[config.mk]
export PLATFORM = ihp-sg13g2
export DESIGN_NAME = instruction_fetch_flat
export DESIGN_NICKNAME = d
export VERILOG_FILES = /design/src/rtl/instruction_fetch_if.sv /design/src/rtl/instruction_fetch.sv /design/src/flat_wrapper.sv
export SDC_FILE = /design/constraint.sdc
export NUM_CORES = 2
export LEC_CHECK = 0
export ABC_AREA = 0
export BUFFER_PORTS_ARGS = -buffer_cell sg13g2_buf_2
export CORE_ASPECT_RATIO = 2
export CORE_MARGIN = 20
export CORE_UTILIZATION = 40
export DETAILED_ROUTE_END_ITERATION = 6
export GPL_TIMING_DRIVEN = 0
export PLACE_DENSITY = 0.65
export SLEW_MARGIN = 30
export SYNTH_ARGS = -nofsm -noshare
export SYNTH_HDL_FRONTEND = slang
export SYNTH_SLANG_ARGS = --single-unit
[constraint.sdc]
create_clock -name clk -period 1.43 [get_ports clk]
set_input_delay 0.143 -clock clk [delete_from_list [all_inputs] [get_ports clk]]
set_output_delay 0.143 -clock clk [all_outputs]
set_load 0.02 [all_outputs]
[src/rtl/instruction_fetch_if.sv]
// Fetch-stage bus: instruction-memory write port, decode control and the IF/ID outputs.
interface instruction_fetch_if #(
  parameter int unsigned AW = 6
);
  logic          imem_we;
  logic [AW-1:0] imem_addr;
  logic [31:0]   imem_wdata;
  logic          stall;
  logic          redirect;
  logic [31:0]   redirect_pc;
  logic [31:0]   pc;
  logic [31:0]   instr;
  logic [5:0]    opcode;
  logic [4:0]    rs;
  logic [4:0]    rt;
  logic [4:0]    rd;
  logic [15:0]   imm;
  logic          instr_valid;
  logic          halted;

  modport master (
    output imem_we, imem_addr, imem_wdata, stall, redirect, redirect_pc,
    input  pc, instr, opcode, rs, rt, rd, imm, instr_valid, halted
  );

  modport slave (
    input  imem_we, imem_addr, imem_wdata, stall, redirect, redirect_pc,
    output pc, instr, opcode, rs, rt, rd, imm, instr_valid, halted
  );
endinterface

[src/rtl/instruction_fetch.sv]
// Instruction fetch stage: local instruction memory, fetch PC, IF/ID register and halt detection.
module instruction_fetch #(
  parameter int unsigned IMEM_DEPTH = 64,
  parameter logic [31:0] RESET_PC   = 32'h0000_0000
) (
  input logic               clk,
  input logic               rst_n,
  instruction_fetch_if.slave bus
);
  localparam int unsigned AW      = $clog2(IMEM_DEPTH);
  localparam logic [5:0]  HALT_OP = 6'h3F;

  typedef enum logic {RUN, HALT} state_t;

  state_t        state_q, state_d;
  logic [31:0]   fetch_pc_q, fetch_pc_d;
  logic [31:0]   pc_q, pc_d;
  logic [31:0]   instr_q, instr_d;
  logic          valid_q, valid_d;
  logic [31:0]   mem [IMEM_DEPTH];
  logic [AW-1:0] rd_idx;
  logic          in_range;
  logic [31:0]   rd_word;

  // Read word selection; addresses past the end of memory read as zero.
  assign rd_idx   = fetch_pc_q[AW+1:2];
  assign in_range = (fetch_pc_q >> (AW + 2)) == 32'd0;
  assign rd_word  = in_range ? mem[rd_idx] : 32'h0000_0000;

  // Memory write port, active in every state; no reset on contents.
  always_ff @(posedge clk) begin
    if (bus.imem_we) mem[bus.imem_addr] <= bus.imem_wdata;
  end

  // State and pipeline registers.
  always_ff @(posedge clk or negedge rst_n) begin
    if (!rst_n) begin
      state_q    <= RUN;
      fetch_pc_q <= RESET_PC;
      pc_q       <= 32'h0;
      instr_q    <= 32'h0;
      valid_q    <= 1'b0;
    end else begin
      state_q    <= state_d;
      fetch_pc_q <= fetch_pc_d;
      pc_q       <= pc_d;
      instr_q    <= instr_d;
      valid_q    <= valid_d;
    end
  end

  // Next-state logic: redirect beats stall, stall beats halt, otherwise fetch.
  always_comb begin
    state_d    = state_q;
    fetch_pc_d = fetch_pc_q;
    pc_d       = pc_q;
    instr_d    = instr_q;
    valid_d    = valid_q;
    case (state_q)
      RUN: begin
        if (bus.redirect) begin
          fetch_pc_d = bus.redirect_pc;
          pc_d       = 32'h0;
          instr_d    = 32'h0;
          valid_d    = 1'b0;
        end else if (bus.stall) begin
          // hold everything
        end else if (valid_q && (instr_q[31:26] == HALT_OP)) begin
          state_d = HALT;
          valid_d = 1'b0;
        end else begin
          instr_d    = rd_word;
          pc_d       = fetch_pc_q;
          valid_d    = 1'b1;
          fetch_pc_d = fetch_pc_q + 32'd4;
        end
      end
      HALT: begin
        // frozen until reset
      end
    endcase
  end

  // Outputs: the IF/ID register and its field slices.
  assign bus.pc          = pc_q;
  assign bus.instr       = instr_q;
  assign bus.opcode      = instr_q[31:26];
  assign bus.rs          = instr_q[25:21];
  assign bus.rt          = instr_q[20:16];
  assign bus.rd          = instr_q[15:11];
  assign bus.imm         = instr_q[15:0];
  assign bus.instr_valid = valid_q;
  assign bus.halted      = (state_q == HALT);
endmodule

[src/flat_wrapper.sv]
// flat-port wrapper written by rule: the top's interface ports become plain ports
module instruction_fetch_flat 
#(
  parameter int unsigned IMEM_DEPTH = 64,
  parameter logic [31:0] RESET_PC   = 32'h0000_0000
)
  (clk, rst_n, bus_imem_we, bus_imem_addr, bus_imem_wdata, bus_stall, bus_redirect, bus_redirect_pc, bus_pc, bus_instr, bus_opcode, bus_rs, bus_rt, bus_rd, bus_imm, bus_instr_valid, bus_halted);
  instruction_fetch_if #(.AW(6)) bus_i ();
  input logic clk;
  input logic rst_n;
  input wire logic [$bits(bus_i.imem_we)-1:0] bus_imem_we;
  input wire logic [$bits(bus_i.imem_addr)-1:0] bus_imem_addr;
  input wire logic [$bits(bus_i.imem_wdata)-1:0] bus_imem_wdata;
  input wire logic [$bits(bus_i.stall)-1:0] bus_stall;
  input wire logic [$bits(bus_i.redirect)-1:0] bus_redirect;
  input wire logic [$bits(bus_i.redirect_pc)-1:0] bus_redirect_pc;
  output wire logic [$bits(bus_i.pc)-1:0] bus_pc;
  output wire logic [$bits(bus_i.instr)-1:0] bus_instr;
  output wire logic [$bits(bus_i.opcode)-1:0] bus_opcode;
  output wire logic [$bits(bus_i.rs)-1:0] bus_rs;
  output wire logic [$bits(bus_i.rt)-1:0] bus_rt;
  output wire logic [$bits(bus_i.rd)-1:0] bus_rd;
  output wire logic [$bits(bus_i.imm)-1:0] bus_imm;
  output wire logic [$bits(bus_i.instr_valid)-1:0] bus_instr_valid;
  output wire logic [$bits(bus_i.halted)-1:0] bus_halted;
  assign bus_i.imem_we = bus_imem_we;
  assign bus_i.imem_addr = bus_imem_addr;
  assign bus_i.imem_wdata = bus_imem_wdata;
  assign bus_i.stall = bus_stall;
  assign bus_i.redirect = bus_redirect;
  assign bus_i.redirect_pc = bus_redirect_pc;
  assign bus_pc = bus_i.pc;
  assign bus_instr = bus_i.instr;
  assign bus_opcode = bus_i.opcode;
  assign bus_rs = bus_i.rs;
  assign bus_rt = bus_i.rt;
  assign bus_rd = bus_i.rd;
  assign bus_imm = bus_i.imm;
  assign bus_instr_valid = bus_i.instr_valid;
  assign bus_halted = bus_i.halted;
  instruction_fetch #(.IMEM_DEPTH(IMEM_DEPTH), .RESET_PC(RESET_PC)) u_core (.clk(clk), .rst_n(rst_n), .bus(bus_i));
endmodule
[ihp-sg13g2_excerpts/config.mk]
# Excerpt of ihp-sg13g2/config.mk
# The design's config.mk overrides what is set with ?=.
export DONT_USE_CELLS += \
sg13g2_lgcp_1 \
sg13g2_sighold \
sg13g2_slgcp_1 \
sg13g2_dfrbp_2
export CORE_MARGIN ?= 17.5
export PLACE_DENSITY ?= 0.65
export MIN_ROUTING_LAYER    ?= Metal2
export MAX_ROUTING_LAYER    ?= Metal5
[ihp-sg13g2_excerpts/tech.lef]
# Excerpt of ihp-sg13g2/lef/sg13g2_tech.lef
LAYER Metal1
  TYPE ROUTING ;
  DIRECTION HORIZONTAL ;
  PITCH 0.42 ;
  WIDTH 0.16 ;
END Metal1
LAYER Metal2
  TYPE ROUTING ;
  DIRECTION VERTICAL ;
  PITCH 0.48 ;
  WIDTH 0.20 ;
END Metal2
LAYER Metal3
  TYPE ROUTING ;
  DIRECTION HORIZONTAL ;
  PITCH 0.42 ;
  WIDTH 0.20 ;
END Metal3
LAYER Metal4
  TYPE ROUTING ;
  DIRECTION VERTICAL ;
  PITCH 0.48 ;
  WIDTH 0.20 ;
END Metal4
LAYER Metal5
  TYPE ROUTING ;
  DIRECTION HORIZONTAL ;
  PITCH 0.42 ;
  WIDTH 0.20 ;
END Metal5
# Excerpt of ihp-sg13g2/lef/sg13g2_stdcell.lef
SITE CoreSite
  CLASS CORE ;
  SIZE 0.48 BY 3.78 ;
END CoreSite
[ihp-sg13g2_excerpts/setRC.tcl]
# Excerpt of ihp-sg13g2/setRC.tcl
# Resistance in kohm and capacitance in pF, per um of wire. Final timing uses extracted values instead.
set_layer_rc -layer Metal2 -resistance 2.53519E-03 -capacitance 1.69121E-04
set_layer_rc -layer Metal3 -resistance 1.54329E-03 -capacitance 1.82832E-04
set_layer_rc -layer Metal4 -resistance 6.31424E-04 -capacitance 1.66454E-04
set_layer_rc -layer Metal5 -resistance 6.84051E-04 -capacitance 8.57431E-05
set_wire_rc -signal -resistance 2.07259E-03 -capacitance 1.73072E-04
set_wire_rc -clock -resistance 2.48603E-03 -capacitance 1.44812E-04
[ihp-sg13g2_excerpts/cells.lib]
/* An excerpt, not the whole library; the values are those that the flow read. Cells: for some kinds
   of gate, the type with the most instances after synthesis. It also covers part of the worst setup
   path after synthesis. Some of that path's arcs have their delay table, with only the index points
   near the path's slews and loads. Further tables are examples, with their first few index points
   only. Other cells, attributes and tables are omitted. */
/* ihp-sg13g2/lib/sg13g2_stdcell_typ_1p20V_25C.lib */
library (sg13g2_stdcell_typ_1p20V_25C) {
  delay_model : table_lookup;
  capacitive_load_unit (1,pf);
  leakage_power_unit : "1pW";
  time_unit : "1ns";
  voltage_unit : "1V";
  input_threshold_pct_fall : 50;
  input_threshold_pct_rise : 50;
  nom_temperature : 25;
  nom_voltage : 1.2;
  output_threshold_pct_fall : 50;
  output_threshold_pct_rise : 50;
  slew_lower_threshold_pct_fall : 20;
  slew_lower_threshold_pct_rise : 20;
  slew_upper_threshold_pct_fall : 80;
  slew_upper_threshold_pct_rise : 80;
  operating_conditions (sg13g2_stdcell_typ_1p20V_25C) {
    process : 1;
    temperature : 25;
    voltage : 1.2;
  }
  lu_table_template (TIMING_DELAY_7x7ds1) {
    variable_1 : input_net_transition;
    variable_2 : total_output_net_capacitance;
  }
  power_lut_template (passive_POWER_7x1ds1) {
    variable_1 : input_transition_time;
  }
  cell (sg13g2_a21oi_1) {
    area : 9.072;
    pin (Y) {
      direction : "output";
      function : "!((A1*A2)+B1)";
      timing () {
        related_pin : "A2";
        timing_sense : negative_unate;
        timing_type : combinational;
        cell_fall (TIMING_DELAY_7x7ds1) {
          index_1 ("0.0186, 0.0966");
          index_2 ("0.001, 0.0234");
          values ( \
            "0.0437264, 0.138243", \
            "0.0725252, 0.175583" \
          );
        }
      }
    }
    pin (A1) {
      direction : "input";
      capacitance : 0.00301392;
    }
    pin (A2) {
      direction : "input";
      capacitance : 0.00304949;
    }
    pin (B1) {
      direction : "input";
      capacitance : 0.00287829;
    }
  }
  cell (sg13g2_and3_2) {
    area : 12.7008;
    pin (X) {
      direction : "output";
      function : "(A*B*C)";
      timing () {
        related_pin : "C";
        timing_sense : positive_unate;
        timing_type : combinational;
        cell_rise (TIMING_DELAY_7x7ds1) {
          index_1 ("0.0186, 0.0966");
          index_2 ("0.001, 0.0468, 0.078");
          values ( \
            "0.125011, 0.213921, 0.259106", \
            "0.155033, 0.24422, 0.289768" \
          );
        }
      }
    }
    pin (A) {
      direction : "input";
      capacitance : 0.00255446;
    }
    pin (B) {
      direction : "input";
      capacitance : 0.00252396;
    }
    pin (C) {
      direction : "input";
      capacitance : 0.00252784;
    }
  }
  cell (sg13g2_buf_1) {
    area : 7.2576;
    cell_leakage_power : 110.317;
    pin (X) {
      direction : "output";
      function : "A";
    }
    pin (A) {
      direction : "input";
      capacitance : 0.00226339;
    }
  }
  cell (sg13g2_buf_8) {
    area : 23.5872;
    pin (X) {
      direction : "output";
      function : "A";
      timing () {
        related_pin : "A";
        timing_sense : positive_unate;
        timing_type : combinational;
        cell_rise (TIMING_DELAY_7x7ds1) {
          index_1 ("0.0186, 0.0966, 0.174");
          index_2 ("0.001, 0.1872");
          values ( \
            "0.0558704, 0.128711", \
            "0.0936785, 0.167695", \
            "0.118276, 0.194256" \
          );
        }
      }
    }
    pin (A) {
      direction : "input";
      capacitance : 0.00856578;
    }
  }
  cell (sg13g2_dfrbpq_1) {
    area : 48.9888;
    cell_leakage_power : 510.516;
    pin (Q) {
      direction : "output";
      function : "IQ";
      timing () {
        related_pin : "CLK";
        timing_sense : non_unate;
        timing_type : rising_edge;
        cell_rise (TIMING_DELAY_7x7ds1) {
          index_1 ("0.0186, 0.0966");
          index_2 ("0.001, 0.0234");
          values ( \
            "0.156312, 0.221556", \
            "0.193883, 0.259702" \
          );
        }
      }
    }
    pin (CLK) {
      direction : "input";
      capacitance : 0.00276968;
      internal_power () {
        rise_power (passive_POWER_7x1ds1) {
          index_1 ("0.0186, 0.0966, 0.174");
          values ( \
            "0.0110468, 0.0106605, 0.0106869" \
          );
        }
      }
    }
    pin (D) {
      direction : "input";
      capacitance : 0.00141962;
    }
    pin (RESET_B) {
      direction : "input";
      capacitance : 0.00508666;
    }
    ff (IQ,IQN) {
      clear : "RESET_B'";
      clocked_on : "CLK";
      next_state : "D";
    }
  }
  cell (sg13g2_mux2_1) {
    area : 18.144;
    cell_leakage_power : 246.339;
    pin (X) {
      direction : "output";
      function : "(!S*A0)+(S*A1)";
    }
    pin (A0) {
      direction : "input";
      capacitance : 0.00278055;
    }
    pin (A1) {
      direction : "input";
      capacitance : 0.00288461;
    }
    pin (S) {
      direction : "input";
      capacitance : 0.00505031;
    }
  }
  cell (sg13g2_nand3_1) {
    area : 9.072;
    pin (Y) {
      direction : "output";
      function : "!(A*B*C)";
      timing () {
        related_pin : "C";
        timing_sense : negative_unate;
        timing_type : combinational;
        cell_fall (TIMING_DELAY_7x7ds1) {
          index_1 ("0.0186, 0.0966");
          index_2 ("0.001, 0.0234, 0.039");
          values ( \
            "0.0571511, 0.192513, 0.285443", \
            "0.0828929, 0.223763, 0.317191" \
          );
        }
      }
    }
    pin (A) {
      direction : "input";
      capacitance : 0.00287977;
    }
    pin (B) {
      direction : "input";
      capacitance : 0.00300949;
    }
    pin (C) {
      direction : "input";
      capacitance : 0.00297917;
    }
  }
  cell (sg13g2_nor2_1) {
    area : 7.2576;
    cell_leakage_power : 82.9235;
    pin (Y) {
      direction : "output";
      function : "!(A+B)";
    }
    pin (A) {
      direction : "input";
      capacitance : 0.00304068;
    }
    pin (B) {
      direction : "input";
      capacitance : 0.00291906;
    }
  }
  cell (sg13g2_nor4_2) {
    area : 21.7728;
    pin (Y) {
      direction : "output";
      function : "!(A+B+C+D)";
      timing () {
        related_pin : "A";
        timing_sense : negative_unate;
        timing_type : combinational;
        cell_rise (TIMING_DELAY_7x7ds1) {
          index_1 ("0.0186, 0.0966");
          index_2 ("0.001, 0.0468, 0.078");
          values ( \
            "0.111204, 0.386114, 0.570494", \
            "0.13666, 0.41212, 0.597162" \
          );
        }
      }
    }
    pin (A) {
      direction : "input";
      capacitance : 0.00575888;
    }
    pin (B) {
      direction : "input";
      capacitance : 0.00571716;
    }
    pin (C) {
      direction : "input";
      capacitance : 0.00567206;
    }
    pin (D) {
      direction : "input";
      capacitance : 0.00553397;
    }
  }
  cell (sg13g2_o21ai_1) {
    area : 9.072;
    cell_leakage_power : 126.64;
    pin (Y) {
      direction : "output";
      function : "!((A1+A2)*B1)";
    }
    pin (A1) {
      direction : "input";
      capacitance : 0.00337155;
    }
    pin (A2) {
      direction : "input";
      capacitance : 0.0033406;
    }
    pin (B1) {
      direction : "input";
      capacitance : 0.00320963;
    }
  }
  cell (sg13g2_or3_1) {
    area : 12.7008;
    pin (X) {
      direction : "output";
      function : "(A+B+C)";
      timing () {
        related_pin : "B";
        timing_sense : positive_unate;
        timing_type : combinational;
        cell_fall (TIMING_DELAY_7x7ds1) {
          index_1 ("0.0186, 0.0966, 0.174");
          index_2 ("0.001, 0.0234");
          values ( \
            "0.128107, 0.203094", \
            "0.156272, 0.231527", \
            "0.177169, 0.254006" \
          );
        }
      }
    }
    pin (A) {
      direction : "input";
      capacitance : 0.00259423;
    }
    pin (B) {
      direction : "input";
      capacitance : 0.00252763;
    }
    pin (C) {
      direction : "input";
      capacitance : 0.00240308;
    }
  }
}
[The excerpt's cells in the synthesized netlist]
Instances and area
  mux2_1: number 2217, total area 40225.2 sq um
  dfrbpq_1: number 2146, total area 105130.0 sq um
  buf_1: number 351, total area 2547.4 sq um
  o21ai_1: number 161, total area 1460.6 sq um
  nor2_1: number 141, total area 1023.3 sq um
  a21oi_1: number 86, total area 780.2 sq um
  buf_8: number 53, total area 1250.1 sq um
  nand3_1: number 47, total area 426.4 sq um
  and3_2: number 6, total area 76.2 sq um
  or3_1: number 5, total area 63.5 sq um
  nor4_2: number 2, total area 43.5 sq um
  types not in the excerpt (25): number 1583, total area 29697.4 sq um
  total: number 6798, total area 182723.9 sq um

[Slew, load and delay along the worst setup path after synthesis]
OpenSTA, ideal clock, no wires.
Launch
  path type: register to register
  clock arrival at the launching flip-flop: 0.0000 ns
Arcs
  dfrbpq_1: arc CLK->Q, edge in and out rise->rise, input transition 0.0000 ns, output load 0.0173 pF, arc delay 0.1948 ns, arrival at the output 0.1948 ns
  buf_16: arc A->X, edge in and out rise->rise, input transition 0.0798 ns, output load 0.0450 pF, arc delay 0.0944 ns, arrival at the output 0.2892 ns
  nand3_1: arc C->Y, edge in and out rise->fall, input transition 0.0278 ns, output load 0.0026 pF, arc delay 0.0698 ns, arrival at the output 0.3590 ns
  buf_2: arc A->X, edge in and out fall->fall, input transition 0.0478 ns, output load 0.0149 pF, arc delay 0.0935 ns, arrival at the output 0.4524 ns
  nor4_2: arc A->Y, edge in and out fall->rise, input transition 0.0367 ns, output load 0.0087 pF, arc delay 0.1634 ns, arrival at the output 0.6158 ns
  buf_8: arc A->X, edge in and out rise->rise, input transition 0.1384 ns, output load 0.0205 pF, arc delay 0.1148 ns, arrival at the output 0.7307 ns
  and4_1: arc C->X, edge in and out rise->rise, input transition 0.0294 ns, output load 0.0087 pF, arc delay 0.1683 ns, arrival at the output 0.8989 ns
  buf_8: arc A->X, edge in and out rise->rise, input transition 0.0610 ns, output load 0.0243 pF, arc delay 0.0856 ns, arrival at the output 0.9845 ns
  and3_2: arc C->X, edge in and out rise->rise, input transition 0.0275 ns, output load 0.0087 pF, arc delay 0.1434 ns, arrival at the output 1.1280 ns
  buf_8: arc A->X, edge in and out rise->rise, input transition 0.0452 ns, output load 0.0097 pF, arc delay 0.0722 ns, arrival at the output 1.2001 ns
  a21oi_1: arc A2->Y, edge in and out rise->fall, input transition 0.0198 ns, output load 0.0025 pF, arc delay 0.0505 ns, arrival at the output 1.2506 ns
  or3_1: arc B->X, edge in and out fall->fall, input transition 0.0404 ns, output load 0.0014 pF, arc delay 0.1374 ns, arrival at the output 1.3880 ns
End of the path
  arrival time: 1.3880 ns
  data required time: 1.3088 ns
  path slack: -0.0792 ns

==> run metrics <==
status=finished with violations; violated checks=fanout limit, setup timing; Via Count=80.2k; Setup crit start=u_core.fetch_pc_q[4]; Worst EP required=1.76 ns; WS Path Type=reg -> reg; gp weighted congestion=0.621; antenna viol nets, final=0; synthesized area per cell=26.9 sq um; tap cells=0; setup_tns=-91.01 ns; Global Route Metal3 Usage=21.8%; DR iter-0 viols=11.8k; shortest period the worst path allows=2.51 ns; starting density of the core=40.2%; GRT Total Usage=18.5%; worst hold endpoint=u_core.mem[14][18]; Seq/Total Area, Yosys=57.5%; area of the die=516,000 sq um; Worst Tran Pin Value=0.800 ns; Max VDD drop=41.8 mV; root buffer cell=buf_16; Clock transition at path regs=0.03 ns; CP peak stage delay=0.47 ns; cells after synthesis=6,798; RSZ-0062 raised after global routing=yes; H-tree levels=6; largest cells by area after synthesis=dfrbpq_1, mux2_1, mux4_1; Worst slew margin=68.1%; most frequent cells in the layout=mux2_1, dfrbpq_1, tiehi; Most Crowded Layer GR=Metal2; first-pass GRT wire length=947,000 um; drc violations=0; final wirelength=766,000 um; post-synth top area share=57.5%; highest clock rate=0.398 GHz; CTS tree=done; R2R depth=14; Metal2 usage=41.8%; pins over their fanout limit=2; PwrDens=818 nW/um^2; WP data arrival=2.84 ns; CTS buffer count=342; peak fanout along the critical path=12; Buffers on Ports=137; Rows=252; Distinct cells, synth=36; share of cells above drive strength 1=15.3%; number of global-route vias before repair=72.5k; Leak Pwr=15,700 nW; Worst-Skew Late Latency=0.46 ns; num ports=178; crit end category=flip-flop; endpoints failing hold=0; flops & latches, synth=2,146; dpl hpwl=602,000 um; initial antenna violation count=33; commonest non-fill, non-tap cell in the layout=mux2_1; Area Growth Syn to Fin=30.7%; hold path start=bus_imem_wdata[18]; CP startpoint kind=flip-flop; area leader, netlist=dfrbpq_1; CP Cell Sequence=buf_16 -> buf_8 -> buf_16 -> buf_16 -> buf_16 -> buf_16 -> buf_16 -> buf_8 -> buf_16 -> nand2b_1 -> o21ai_1 -> a22oi_1 -> o21ai_1 -> o21ai_1; clk buf depth=4; Vias per Instance=7.67; Die H=996 um; Layout fillers=22.8k; Die Width=518 um; Syn. warnings=1; slowest stage cell, crit path=o21ai_1; Setup WS pre-CTS=-4.92 ns; Slew Viols, Final=0; core area=455,000 sq um; Max-Cap Viols=0; DR WL/cell=73.2 um; Hold Path Cell Cnt=3; worst r2r src=u_core.fetch_pc_q[4]; R2R Path End=u_core.bus.instr[3]; global route overflow=0; Overall Power=195 mW; Nets=10.5k; min-delay worst type=in -> reg; Metal4 GRT Util=13.1%; clock skew=0.0299 ns; Most common cell on crit path=buf_16; final worst path period share=176%; Mapped Area=183,000 sq um; Final Setup Violations=881; final worst slack=-1.08 ns; Pre-antenna DRT Iters=5; Clock Sinks=2,146; pin count of the biggest net entering global routing=9; Reg2Reg Setup Slack=-1.08 ns
==> synthesized netlist by cell type, drive strengths merged <==
cell type / instances
nand4: 23
or3: 5
nand2: 116
nor2b: 42
mux4: 475
mux2: 2217
nand3: 47
and4: 5
nand2b: 92
nand3b: 1
and3: 19
nor4: 23
nor2: 142
inv: 41
or4: 4
dfrbpq: 2146
a21o: 36
and2: 31
a221oi: 58
o21ai: 161
buf: 868
nor3: 27
or2: 18
tiehi: 1
a22oi: 114
a21oi: 86
==> how the worst max path moves through the flow <==
stage / to / cells after the start
after floorplan: u_core.fetch_pc_q[26] / 11
final: u_core.bus.instr[3] / 14
after detailed placement: u_core.bus.instr[9] / 14
after global routing: u_core.bus.instr[3] / 14
after CTS: u_core.bus.instr[9] / 15
after global placement: u_core.bus.instr[26] / 9
==> area by class of cell <==
class / count / area [sq um] / share of cell area (%)
antenna: 13 / 70.8 / 0.0296
buffer: 860 / 12600 / 5.30
clock buffer: 394 / 17900 / 7.48
inverter: 41 / 232 / 0.0973
multi-input combinational: 3742 / 68700 / 28.8
sequential: 2146 / 105000 / 44.0
tie: 2048 / 14900 / 6.22
timing repair buffer: 1216 / 19200 / 8.05
==> per-layer routing <==
layer	part of all wire [%]	wire length, um	vias to the layer above
Metal1	-	-	32356
Metal4	24	182000	627
Metal3	33	251000	7208
Metal2	43	327000	39996
Metal5	0.84	6410	-
==> per-stage QoR <==
| step | hold slack [ns] | utilization (%) | instance area, sq um | std cells |
|---|---|---|---|---|
| 2_1_floorplan | 0.240 | - | 198000 | 8845 |
| 3_3_place_gp | 0.273 | 43.7 | 199000 | 8982 |
| 3_5_place_dp | 0.278 | 44.8 | 204000 | 9637 |
| 4_1_cts | 0.0178 | 51.7 | 235000 | 10358 |
| 5_1_grt | 0.00101 | 52.5 | 239000 | 10448 |
| 6_report | 0.169 | 52.5 | 239000 | 10460 |
==> worst max-delay path: cells and delay by family (launching register included) <==
kind,cells,cell delay [ns]
buffers and inverters,9,0.91
flip-flops,1,0.22
AO/OA/AOI/OAI,4,1.08
AND/OR/NAND/NOR,1,0.08
==> logic make-up (layout without fill, tap and decap cells) <==
| logic type | Yosys count | after routing | synth area share [%] |
|---|---|---|---|
| compound gates | 455 | 455 | 2.61 |
| flops | 2146 | 2146 | 57.5 |
| buf+inv | 909 | 2511 | 5.09 |
| mux | 2692 | 2692 | 31.9 |
| simple gates | 595 | 595 | 2.84 |
| other cells | 1 | 2061 | 0.00397 |
==> timing repair <==
item / CTS / global route
setup buffers: 263 / 100
hold buffers: 66 / 0
hold endpoints to repair: 176 / 0
gates resized for setup: 1137 / 275
pin swaps: 109 / 111
endpoints found under the setup margin: 102 / 190
==> sequential cells by signal, summed over array words and instances (netlist names) <==
| name | count |
|---|---|
| u_core.bus.instr_valid | 1 |
| u_core.mem | 2048 |
| u_core.bus.pc | 32 |
| u_core.fetch_pc_q | 32 |
| u_core.bus.instr | 32 |
| u_core.bus.halted | 1 |
==> where the power goes <==
group / switching, mW / total, mW / internal, mW
sequential: 3.05 / 94.7 / 91.7
combinational: 20.8 / 40.1 / 19.2
clock: 20.6 / 60.6 / 40.0
total: 44.5 / 195 / 151
Power figures use the tool's default switching activity.
